`src/rtl/alu_fpga_seq.sv`:
```
// Interactive ALU test harness for a board. Debounced push-buttons build the
// operands and opcode from switches, drive an external ALU, latch its result
// and flags, and show values on active-low seven-segment digits.

// Per-key front end: synchroniser, debouncer, press-pulse generator.
module alu_key_deb #(
    parameter int DEB_CYC = 50000
) (
    input  logic clk_i,
    input  logic rst_ni,
    input  logic key_ni,
    output logic press_o
);
    localparam int CNT_W = (DEB_CYC > 2) ? $clog2(DEB_CYC) : 1;
    localparam logic [CNT_W-1:0] LAST = CNT_W'(DEB_CYC - 1);

    logic [1:0]       sync_q;
    logic [1:0]       wu_q;    // sync pipeline warm-up after reset
    logic             arm_q;   // key has been seen released since reset
    logic             deb_q;
    logic [CNT_W-1:0] cnt_q;
    logic             press_q;

    // Sync, debounce and emit one pulse per accepted press; a key held through
    // reset stays disarmed until it is observed released.
    always_ff @(posedge clk_i or negedge rst_ni) begin
        if (!rst_ni) begin
            sync_q  <= 2'b11;
            wu_q    <= 2'd0;
            arm_q   <= 1'b0;
            deb_q   <= 1'b1;
            cnt_q   <= '0;
            press_q <= 1'b0;
        end else begin
            sync_q  <= {sync_q[0], key_ni};
            press_q <= 1'b0;
            if (wu_q != 2'd2) wu_q <= wu_q + 2'd1;
            if (wu_q == 2'd2 && sync_q[1]) arm_q <= 1'b1;
            if (sync_q[1] == deb_q) begin
                cnt_q <= '0;
            end else if (cnt_q == LAST) begin
                cnt_q   <= '0;
                deb_q   <= sync_q[1];
                press_q <= ~sync_q[1] & arm_q;
            end else begin
                cnt_q <= cnt_q + 1'b1;
            end
        end
    end

    assign press_o = press_q;
endmodule

module alu_fpga_seq #(
    parameter int DATA_W  = 32,
    parameter int IN_W    = 16,
    parameter int ALUOP_W = 4,
    parameter int NDIGITS = 8,
    parameter int DEB_CYC = 50000
) (
    input  logic                 CLK,
    input  logic                 nRST,
    input  logic [3:0]           key_n,
    input  logic [IN_W-1:0]      sw,
    output logic [DATA_W-1:0]    alu_porta,
    output logic [DATA_W-1:0]    alu_portb,
    output logic [ALUOP_W-1:0]   alu_op,
    input  logic [DATA_W-1:0]    alu_out,
    input  logic                 alu_zf,
    input  logic                 alu_nf,
    input  logic                 alu_of,
    output logic [NDIGITS*7-1:0] hex,
    output logic [4:0]           ledr
);
    typedef enum logic [1:0] {
        ENT_A  = 2'b00,
        ENT_B  = 2'b01,
        ENT_OP = 2'b10,
        SHOW   = 2'b11
    } state_t;

    logic [3:0] press;

    alu_key_deb #(.DEB_CYC(DEB_CYC)) u_deb [3:0] (
        .clk_i  (CLK),
        .rst_ni (nRST),
        .key_ni (key_n),
        .press_o(press)
    );

    // Priority resolution: CLEAR > NEXT > NEG > SHIFT.
    logic do_clr, do_nxt, do_neg, do_shf;
    assign do_clr = press[3];
    assign do_nxt = press[1] & ~press[3];
    assign do_neg = press[2] & ~press[3] & ~press[1];
    assign do_shf = press[0] & ~press[3] & ~press[1] & ~press[2];

    state_t              state_q;
    logic [DATA_W-1:0]   a_q, b_q, res_q;
    logic [ALUOP_W-1:0]  op_q;
    logic [2:0]          flg_q;   // {of, nf, zf}

    // Shift IN_W switch bits into the low end, keeping the low DATA_W bits.
    function automatic logic [DATA_W-1:0] shift_in(input logic [DATA_W-1:0] v,
                                                   input logic [IN_W-1:0]   s);
        logic [DATA_W+IN_W-1:0] t;
        t = {v, s};
        return t[DATA_W-1:0];
    endfunction

    // Entry FSM: operand/opcode editing and result capture on SHOW entry.
    always_ff @(posedge CLK or negedge nRST) begin
        if (!nRST) begin
            state_q <= ENT_A;
            a_q     <= '0;
            b_q     <= '0;
            op_q    <= '0;
            res_q   <= '0;
            flg_q   <= '0;
        end else if (do_clr) begin
            state_q <= ENT_A;
            a_q     <= '0;
            b_q     <= '0;
            op_q    <= '0;
            res_q   <= '0;
            flg_q   <= '0;
        end else if (do_nxt) begin
            case (state_q)
                ENT_A:   state_q <= ENT_B;
                ENT_B:   state_q <= ENT_OP;
                ENT_OP: begin
                    state_q <= SHOW;
                    res_q   <= alu_out;
                    flg_q   <= {alu_of, alu_nf, alu_zf};
                end
                default: state_q <= ENT_A;
            endcase
        end else if (do_neg) begin
            if (state_q == ENT_A) a_q <= '0 - a_q;
            if (state_q == ENT_B) b_q <= '0 - b_q;
        end else if (do_shf) begin
            case (state_q)
                ENT_A:   a_q  <= shift_in(a_q, sw);
                ENT_B:   b_q  <= shift_in(b_q, sw);
                ENT_OP:  op_q <= sw[ALUOP_W-1:0];
                default: ;
            endcase
        end
    end

    assign alu_porta = a_q;
    assign alu_portb = b_q;
    assign alu_op    = op_q;

    logic [DATA_W-1:0] disp_src;

    // Display source follows the current state.
    always_comb begin
        disp_src = res_q;
        case (state_q)
            ENT_A:   disp_src = a_q;
            ENT_B:   disp_src = b_q;
            ENT_OP:  disp_src = DATA_W'(op_q);
            default: disp_src = res_q;
        endcase
    end

    function automatic logic [6:0] seg7(input logic [3:0] n);
        case (n)
            4'h0: return 7'h40;  4'h1: return 7'h79;
            4'h2: return 7'h24;  4'h3: return 7'h30;
            4'h4: return 7'h19;  4'h5: return 7'h12;
            4'h6: return 7'h02;  4'h7: return 7'h78;
            4'h8: return 7'h00;  4'h9: return 7'h10;
            4'hA: return 7'h08;  4'hB: return 7'h03;
            4'hC: return 7'h27;  4'hD: return 7'h21;
            4'hE: return 7'h06;  default: return 7'h0E;
        endcase
    endfunction

    for (genvar g = 0; g < NDIGITS; g++) begin : g_dig
        if (4 * g >= DATA_W) begin : g_blank
            assign hex[7*g +: 7] = 7'h7F;
        end else begin : g_nib
            logic [3:0] nib;
            logic [6:0] seg_q;
            assign nib = 4'(disp_src >> (4 * g));
            // Registered digit driver.
            always_ff @(posedge CLK or negedge nRST) begin
                if (!nRST) seg_q <= 7'h40;
                else       seg_q <= seg7(nib);
            end
            assign hex[7*g +: 7] = seg_q;
        end
    end

    logic [4:0] ledr_q;

    // Registered status LEDs: latched flags over the state code.
    always_ff @(posedge CLK or negedge nRST) begin
        if (!nRST) ledr_q <= '0;
        else       ledr_q <= {flg_q, state_q};
    end

    assign ledr = ledr_q;
endmodule

```
`config.mk`:
```
export PLATFORM = ihp-sg13g2
export DESIGN_NAME = alu_fpga_seq
export DESIGN_NICKNAME = d
export VERILOG_FILES = /design/src/rtl/alu_fpga_seq.sv
export SDC_FILE = /design/constraint.sdc
export NUM_CORES = 1
export LEC_CHECK = 0
export BUFFER_PORTS_ARGS = -buffer_cell sg13g2_buf_2
export CAP_MARGIN = 10
export CORE_MARGIN = 25
export CORE_UTILIZATION = 25
export DETAILED_ROUTE_END_ITERATION = 6
export PLACE_DENSITY = 0.38
export SETUP_SLACK_MARGIN = 0.4
export SYNTH_ARGS = -nofsm -noshare
export SYNTH_HDL_FRONTEND = slang
export SYNTH_SLANG_ARGS = --single-unit
```
`constraint.sdc`:
```
create_clock -name CLK -period 2.6 [get_ports CLK]
set_input_delay 0.26 -clock CLK [delete_from_list [all_inputs] [get_ports CLK]]
set_output_delay 0.26 -clock CLK [all_outputs]
set_load 0.02 [all_outputs]
```
==> results of run 1 <==
## sequential cells by signal, indices dropped and copies added, names as in the netlist, 5 cells and up
signal             cells
ledr                   5
res_q                 32
g_dig.g_nib.seg_q     56
u_deb.wu_q             8
u_deb.sync_q           8
u_deb.cnt_q           64
alu_porta             32
alu_portb             32
## cells in the mapped netlist (all sizes together), types with 31 or more instances
master / instances
nand2: 158
nor3: 51
nor4: 37
a21oi: 31
inv: 47
xor2: 47
a22oi: 73
nand2b: 48
nand3: 51
dfrbpq: 258
buf: 165
mux2: 70
nand4: 35
o21ai: 186
nor2: 161
## power groups by stage
stage	clock, mW	combinational [mW]	sequential, mW
floorplan	0	0.0436	5.23
global placement	0	0.165	5.24
detailed placement	0	0.165	5.24
CTS	4.22	0.165	5.20
global route	4.37	0.181	5.20
finish	4.14	0.159	5.20
## path summary, 6_finish.rpt
kind	start	to	slack, ns
setup / recovery	state_q[1]$_DFFE_PN0P_	g_dig[6].g_nib.seg_q[1]$_DFF_PN0_	0.72
hold / removal	key_n[0]	u_deb[0].sync_q[0]$_DFF_PN1_	0.09
setup reg to reg	state_q[1]$_DFFE_PN0P_	g_dig[6].g_nib.seg_q[1]$_DFF_PN0_	0.72
hold reg to reg	u_deb[0].sync_q[0]$_DFF_PN1_	u_deb[0].sync_q[1]$_DFF_PN1_	0.19
max in group asynchronous	nRST	g_dig[4].g_nib.seg_q[6]$_DFF_PN1_	1.46
min in group asynchronous	nRST	flg_q[2]$_DFFE_PN0P_	0.42
## area by class of cell
class / count / area [um2]
Inverter: 47 / 256
Clock buffer: 50 / 2270
Clock inverter: 1 / 5.44
Multi-Input combinational cell: 1123 / 11400
Timing Repair Buffer: 351 / 2910
Sequential cell: 258 / 12600
Fill cell: 6910 / 72200
## through the flow
stage | instances | worst slack (ns) | total power, mW | utilization (%) | hold WS, ns
global route | 1830 | 0.530 | 9.75 | 29.0 | 0.0390
detailed placement | 1779 | 0.716 | 5.40 | 26.8 | 0.185
global placement | 1779 | 0.744 | 5.40 | 26.8 | 0.188
floorplan | 1593 | 1.25 | 5.28 | - | 0.184
finish | 1830 | 0.721 | 9.50 | 29.0 | 0.0946
CTS | 1830 | 0.712 | 9.58 | 29.0 | 0.0450
## routing by layer
metal	routed length, um	global-route usage (%)
Metal5	75	0
Metal4	856	0
Metal3	35100	11.9
Metal2	33300	14.2
## placed cells by master, fill, tap and decap left out, types with 47 or more instances in the layout
master / netlist / final
sg13g2_buf_1: 93 / 158
sg13g2_nor3_1: 49 / 49
sg13g2_nor2_1: 161 / 161
sg13g2_nand3_1: 51 / 51
sg13g2_nand2_1: 157 / 157
sg13g2_inv_1: 47 / 48
sg13g2_buf_2: 59 / 192
sg13g2_a22oi_1: 73 / 73
sg13g2_buf_16: 0 / 50
sg13g2_mux2_1: 70 / 70
sg13g2_dfrbpq_1: 258 / 258
sg13g2_nand2b_1: 48 / 48
sg13g2_o21ai_1: 186 / 186
sg13g2_xor2_1: 47 / 47
## worst max-delay path, cell delays in order, from the launching register on
cell and delay, ns:
sg13g2_dfrbpq_1 0.25, sg13g2_buf_1 0.24, sg13g2_buf_1 0.30, sg13g2_mux2_1 0.28, sg13g2_a22oi_1 0.33, sg13g2_nand2_1 0.14, sg13g2_mux2_1 0.14, sg13g2_o21ai_1 0.08
## cell families after synthesis
group	count (synthesis)
simple gates	659
compound gates	314
flops	258
buf+inv	212
xor+xnor	76
mux	74
==> out/summary.md, run 1 <==
The flow ran to the end, and the final reports show no timing, DRC or antenna violations. The tool flagged a number of max-cap violations equal to 0. After synthesis, flip-flops and latches occupy 49.1% of the total area.

The register share of total power came out at 54.7%. Buffers placed on the I/O ports in this run total 185. The worst path uses 72.3% of the clock period.

The first detailed-routing pass ran for 4 iterations. Once detail routing completed, the nets flagged for antenna violations numbered 0. The number of max-fanout violations in the final report was 0; the share of the synthesized area in compound gates (AO/OA/AOI/OAI) was 11.9%.

Critical path class: reg -> reg. The analysis attributes to cell leakage a power of 4650 nW. The total internal power was 8.03 mW. The clock arrives with 0.00701 ns of skew. The detailed router finished its first iteration with 590 violations. The net load switching power was 1.46 mW; the clock transition at the registers of the reported paths was 0.03 ns.

The insertion delay of the later-clocked pin in the worst-skew pair is 0.28 ns, and the initial antenna violation count is 0. The tools report the sum of negative setup slack as 0 ns. The run gives 6.46% as the global router's overall resource usage.

Cell type with the largest total area after synthesis: sg13g2_dfrbpq_1. Dividing the detail-routed via count by the number of cells gives 6.49. Row generation in the floorplan step produced 84 rows. The final route contains 11,900 vias.

The synthesized design contains 258 register bits. The share of total power dissipated in the clock network is 43.6%. In the routed design, unresolved DRC markers number 0.

The number of clock sinks is 258. Counting I/O delays and the setup requirement, the final critical path takes 1.88 ns. In this run the cell area of the synthesized design comes to 25,700 um2. The total number of yosys warnings was 1; the count of cells resized by post-cts repair was 0. Counting every net in the synthesized netlist gives 1,650.

The worst setup path is captured at a flip-flop. The post-synthesis simple-gate area fraction was 22.6%. The run gives 2.75 ns as the data required time at the worst endpoint.

The antenna diode instance count was 0. The H-tree was split into 3 levels. The die covers 137,000 um2. In the post-synthesis netlist, the biggest area contributors are sg13g2_dfrbpq_1 (49%), sg13g2_o21ai_1 (6.6%), sg13g2_mux2_1 (4.9%). The share of total power dissipated in combinational logic is 1.7%. The routed wirelength normalized by instance count works out to 37.9 um. For the data arrival time of the critical path, the log shows 2.03 ns. The startpoint type of the worst setup path was a flip-flop. The area of all placed cells without fillers came out at 29,500 um2. At the pin with the least slew margin, the transition time is 0.597 ns.

In this run the power density over the cells is 322 nW/um2. The initial core utilization is 25.3%, and the number of global-route vias before repair is 12,400. Measured in cells, the most critical reg-to-reg path has a length of 7.

The synthesized area per cell was 16.2 um2. The count of nets after finishing was 1,880; the number of buffers inserted to repair setup after CTS was 0. The fraction of synthesized cell area in xor and xnor cells is 4.29%. The core region area is 102,000 um2. In this run the worst path has a maximum fanout of 8.

Static timing analysis puts the maximum clock frequency at 532 MHz. The number of hold violations in the final report came out at 0. TritonCTS built the clock tree. The worst hold path passes through 2 cells. The cell area reported after detailed placement was 27,200 um2; the deepest clock path buffer count was 3. In this run switching power makes up 15.4% of total power. The die is 371 um tall.

IR analysis of the VDD net gives a maximum drop of 0.0193 V. The area growth from synthesis to layout was 14.6%; the final weighted congestion in routability-driven placement was 0.525. Entering global routing, the biggest net connects 9 pins. Summed over its instances, the top area cell type makes up 49.1% of the synthesized netlist area. The count of pins over their slew limit was 0; the chip width was 371 um. Summed over all layers, the global routing overflow is 0. Count of different cell masters after synthesis: 34. The HPWL after detailed placement is 55,700 um.

For this design the top-level I/O count stands at 186. TritonCTS created 42 clock buffers. The first global-routing pass estimated 99,100 um of wire. The classification of the worst-slack hold path is in -> reg.

The number of buffers added to fix hold violations after cts is 0. The run gives 1,593 as the instance count of the mapped netlist. In the synthesized netlist the dominant register cell turns out to be sg13g2_dfrbpq_1. Total number of tap cells: 0. Setup violations remaining at the end of the flow were counted as 0. The share of post-route cells with drive strength above 1 works out to 13.8%.

CTS placed an instance of sg13g2_buf_16 at the clock tree root. Measured against the total synthesized area, the mux share comes to 5.53%. Setup repair after global routing left no endpoint under its margin.

The main combinational cell family by area after synthesis is simple AND/OR/NAND/NOR gates. The run gives 69,400 um as the total length of routed wires. In this run the tightest slew margin relative to its limit is 76.2%.
(Power assumes the default switching activity.)
==> inputs of run 2 (changes only) <==
clock period = 1.74 ns   (was 2.6 ns; I/O delays follow)
==> run 2 against run 1 <==
Compared with the run above: via count rose by 5.9%; core utilization rose by 2.2 points; power rose by 50%; non-clock buffer count rose by 185; sequential power rose by 49%; combinational power rose by 62%; count of clock-buffer cells in the layout did not move; flip-flop and latch count did not move; first-iteration DRC count fell by 0.51%; global-route usage rose by 0.15 points; critical endpoint is now g_dig[5].g_nib.seg_q[3]$_DFF_PN0_; critical path type unchanged.
==> out/summary.md, run 2 (synthesis gave the netlist of run 1 again) <==
The tools report the worst IR drop on VDD as 0.00949 V. After detailed routing, the wire length on Metal2 is 35,400 um. The run gives 0 as the number of max-fanout violations in the final report. Together, buffers and inverters on the worst path number 3.

Antenna diode instance count: 0. Among all stages on the critical path, the largest delay is contributed by sg13g2_dfrbpq_2. Global routing used 6.61% of the available tracks across all layers. For the total number of tap cells, the log shows 0. The tools report the endpoint type of the worst setup path as a flip-flop. The die outline area is 137,000 um2, and the worst clock skew is 0.00801 ns. Summing all multi-input logic gate instances after layout gives 11,700 um2. CTS root buffer: sg13g2_buf_16. TritonCTS built the clock tree. The post-route fraction of the period consumed by the critical path is 76.4%, and the leakage power of the design is 4540 nW. STA classifies the critical path startpoint as a flip-flop. Power spread over the standard cell area amounts to 449 nW/um2. The largest registers in the layout are u_deb.cnt_q x64, g_dig.g_nib.seg_q x56. The number of DRC markers after the initial detailed-route iteration was 587. The critical path class is reg -> reg.

The ratio of routed vias to standard cells was 6.25. Setup repair after global routing could not meet its margin everywhere. Once routing completed, OpenROAD measured the worst setup slack at 0.411 ns. The routed wirelength normalized by instance count is 35.6 um. Cells with a size suffix above 1 make up 21.9% of the layout. Along the worst path, the maximum fanout reaches 7.

The run gives 87.1% as the headroom to the max-slew limit. After global routing the overflow that remains totals 0. After the last flow step, the layout net total stands at 2,065. For the sum of negative setup slack, the log shows 0 ns. The pin slew with the least headroom to its limit is 0.323 ns, and the Metal3 routed wirelength is 35,300 um. The first detailed-routing pass took 4 iterations. At the worst endpoint, the required time is 1.90 ns. The register name with the most flops is u_deb.cnt_q. The highest cell delay on the worst timing path was 0.21 ns. The clock passes through at most 3 buffers. The total length of routed wires came out at 71,700 um.

Once placement finished, the instance area stood at 27,900 um2. Wire segments on Metal4 add up to 979 um in the final route. Most frequent standard cell in the layout excluding fill and tap cells: sg13g2_buf_2.

The logs give 102,000 um for the first-pass GRT wire length and 31,700 um2 for the area of all placed cells without fillers. The number of failing setup endpoints in the final timing report is 0. Across the run, the number of max-cap violations was 0.

The number of clock sinks was 258. The number of hold violations in the final report is 0, and the die outline height is 371 um. In the routed design, unresolved DRC markers number 0.

The tools report the number of global-route vias before repair as 12,800. The congestion estimate from routability-driven global placement came to 0.525. Total power for the finished layout comes to 14.2 mW. The worst path in the final design needs a cycle of 1.33 ns, including I/O delays and setup.

The run gives 752 MHz as the maximum operating frequency. Data on the critical path arrives at its endpoint at 1.49 ns. During I/O placement, the number of pins put on the boundary was 186. The flow ran to the end, and the final reports show no timing, DRC or antenna violations. The count of pins over their slew limit was 0; the clock transition at the registers of the reported paths was 0.03 ns. Once detailed placement completed, the half-perimeter wirelength came to 56,600 um. The register with the most flip-flops in the layout has 64 of them. The standard-cell row count came out at 84.

In this run, CTS created clock tree buffers numbering 42. Initial antenna violation count: 0. The critical path goes through buf_8 -> buf_16 -> mux2_2 -> a22oi_1 -> buf_2 -> nand3b_1 -> a21oi_2 -> nand2b_1.

The number of input and output port buffers inserted is 185. Grouping stages by cell kind, the critical path spends the most delay in buffers and inverters. At the placement stage, the worst setup path has a slack of 0.102 ns. The tools report the insertion delay of the later-clocked pin in the worst-skew pair as 0.28 ns. The initial core utilization came out at 25.3%.

The floorplan step defined a core boundary enclosing 102,000 um2. The tools report the number of filler instances in the final layout as 6,796. From left edge to right edge, the die measures 371 um. For the H-tree level count, the log shows 3. The classification of the worst-slack hold path is in -> reg. Registers take 12,700 um2. The count of nets left with antenna violations once routing finished came out at 0.

In the layout the commonest cells are sg13g2_buf_2 (278), sg13g2_dfrbpq_1 (240), sg13g2_buf_1 (229). Detailed routing inserted a total of 12,600 vias. Compared with the post-synthesis result, the final layout area differs by 23.1%. Entering global routing, the biggest net connects 9 pins.
-- run 2: changes by cell type in the layout (fill, tap and decap cells not counted), moves of 10 or more --
cell,delta
sg13g2_dfrbpq_2,+18
sg13g2_nor2b_2,+10
sg13g2_nor2b_1,-10
sg13g2_buf_8,+14
sg13g2_buf_2,+86
sg13g2_nor3_1,-10
sg13g2_nor3_2,+10
sg13g2_buf_1,+71
sg13g2_dfrbpq_1,-18
-- run 2: per-stage QoR --
| stage | util (%) | hold WS, ns | cells |
|---|---|---|---|
| 6_report | 31.2 | 0.0708 | 2014 |
| 5_1_grt | 31.2 | 0.0163 | 2014 |
| 4_1_cts | 30.3 | 0.00808 | 1951 |
| 3_5_place_dp | 27.4 | 0.185 | 1848 |
| 3_3_place_gp | 27.4 | 0.185 | 1848 |
| 2_1_floorplan | - | 0.184 | 1593 |
-- run 2: timing repair --
item                                    in CTS  in global routing
endpoints found under the hold margin        4                  0
endpoints found under the setup margin     136                139
setup buffers                               49                 63
hold buffers                                 4                  0
gates resized for setup                     55                101
pin swaps                                   29                 39
-- run 2: area by class of cell --
| class | count | share of cell area (%) |
|---|---|---|
| repair buffers | 536 | 15.1 |
| multi-input cells | 1123 | 36.9 |
| inverters | 47 | 0.842 |
| clock buffers | 50 | 7.16 |
| flip-flops and latches | 258 | 40.0 |
-- run 2: worst register-to-register path: cells and delay by family, from the launching register on --
| kind | cells | stage delay, ns |
|---|---|---|
| AO/OA/AOI/OAI | 2 | 0.29 |
| multiplexers | 1 | 0.21 |
| AND/OR/NAND/NOR | 2 | 0.19 |
| buffers and inverters | 3 | 0.32 |
| flip-flops | 1 | 0.21 |
-- run 2: report_power, final --
group / internal (mW) / switching, mW / total, mW
logic: 0.0949 / 0.162 / 0.257
registers: 7.75 / 0.0225 / 7.77
clock network: 4.17 / 2.01 / 6.19
total: 12.0 / 2.20 / 14.2
-- run 2: per-layer routing --
| metal | up-vias | global-route usage (%) | part of all wire (%) |
|---|---|---|---|
| Metal3 | 206 | 11.9 | 49 |
| Metal2 | 5873 | 14.7 | 49 |
| Metal1 | 6506 | - | - |
| Metal5 | - | 0 | 0 |
| Metal4 | 0 | 0.0184 | 1.4 |
-- run 2: final timing paths --
| check | startpoint | endpoint | cells after the start | slack, ns |
|---|---|---|---|---|
| setup / recovery | state_q[1]$_DFFE_PN0P_ | g_dig[5].g_nib.seg_q[3]$_DFF_PN0_ | 8 | 0.41 |
| hold / removal | alu_out[7] | res_q[7]$_DFFE_PN0P_ | 3 | 0.07 |
| setup reg to reg | state_q[1]$_DFFE_PN0P_ | g_dig[5].g_nib.seg_q[3]$_DFF_PN0_ | 8 | 0.41 |
| hold reg to reg | u_deb[1].sync_q[0]$_DFF_PN1_ | u_deb[1].sync_q[1]$_DFF_PN1_ | 0 | 0.19 |
| max in group asynchronous | nRST | u_deb[0].sync_q[1]$_DFF_PN1_ | 5 | 0.94 |
| min in group asynchronous | nRST | alu_portb[18]$_DFFE_PN0P_ | 2 | 0.23 |
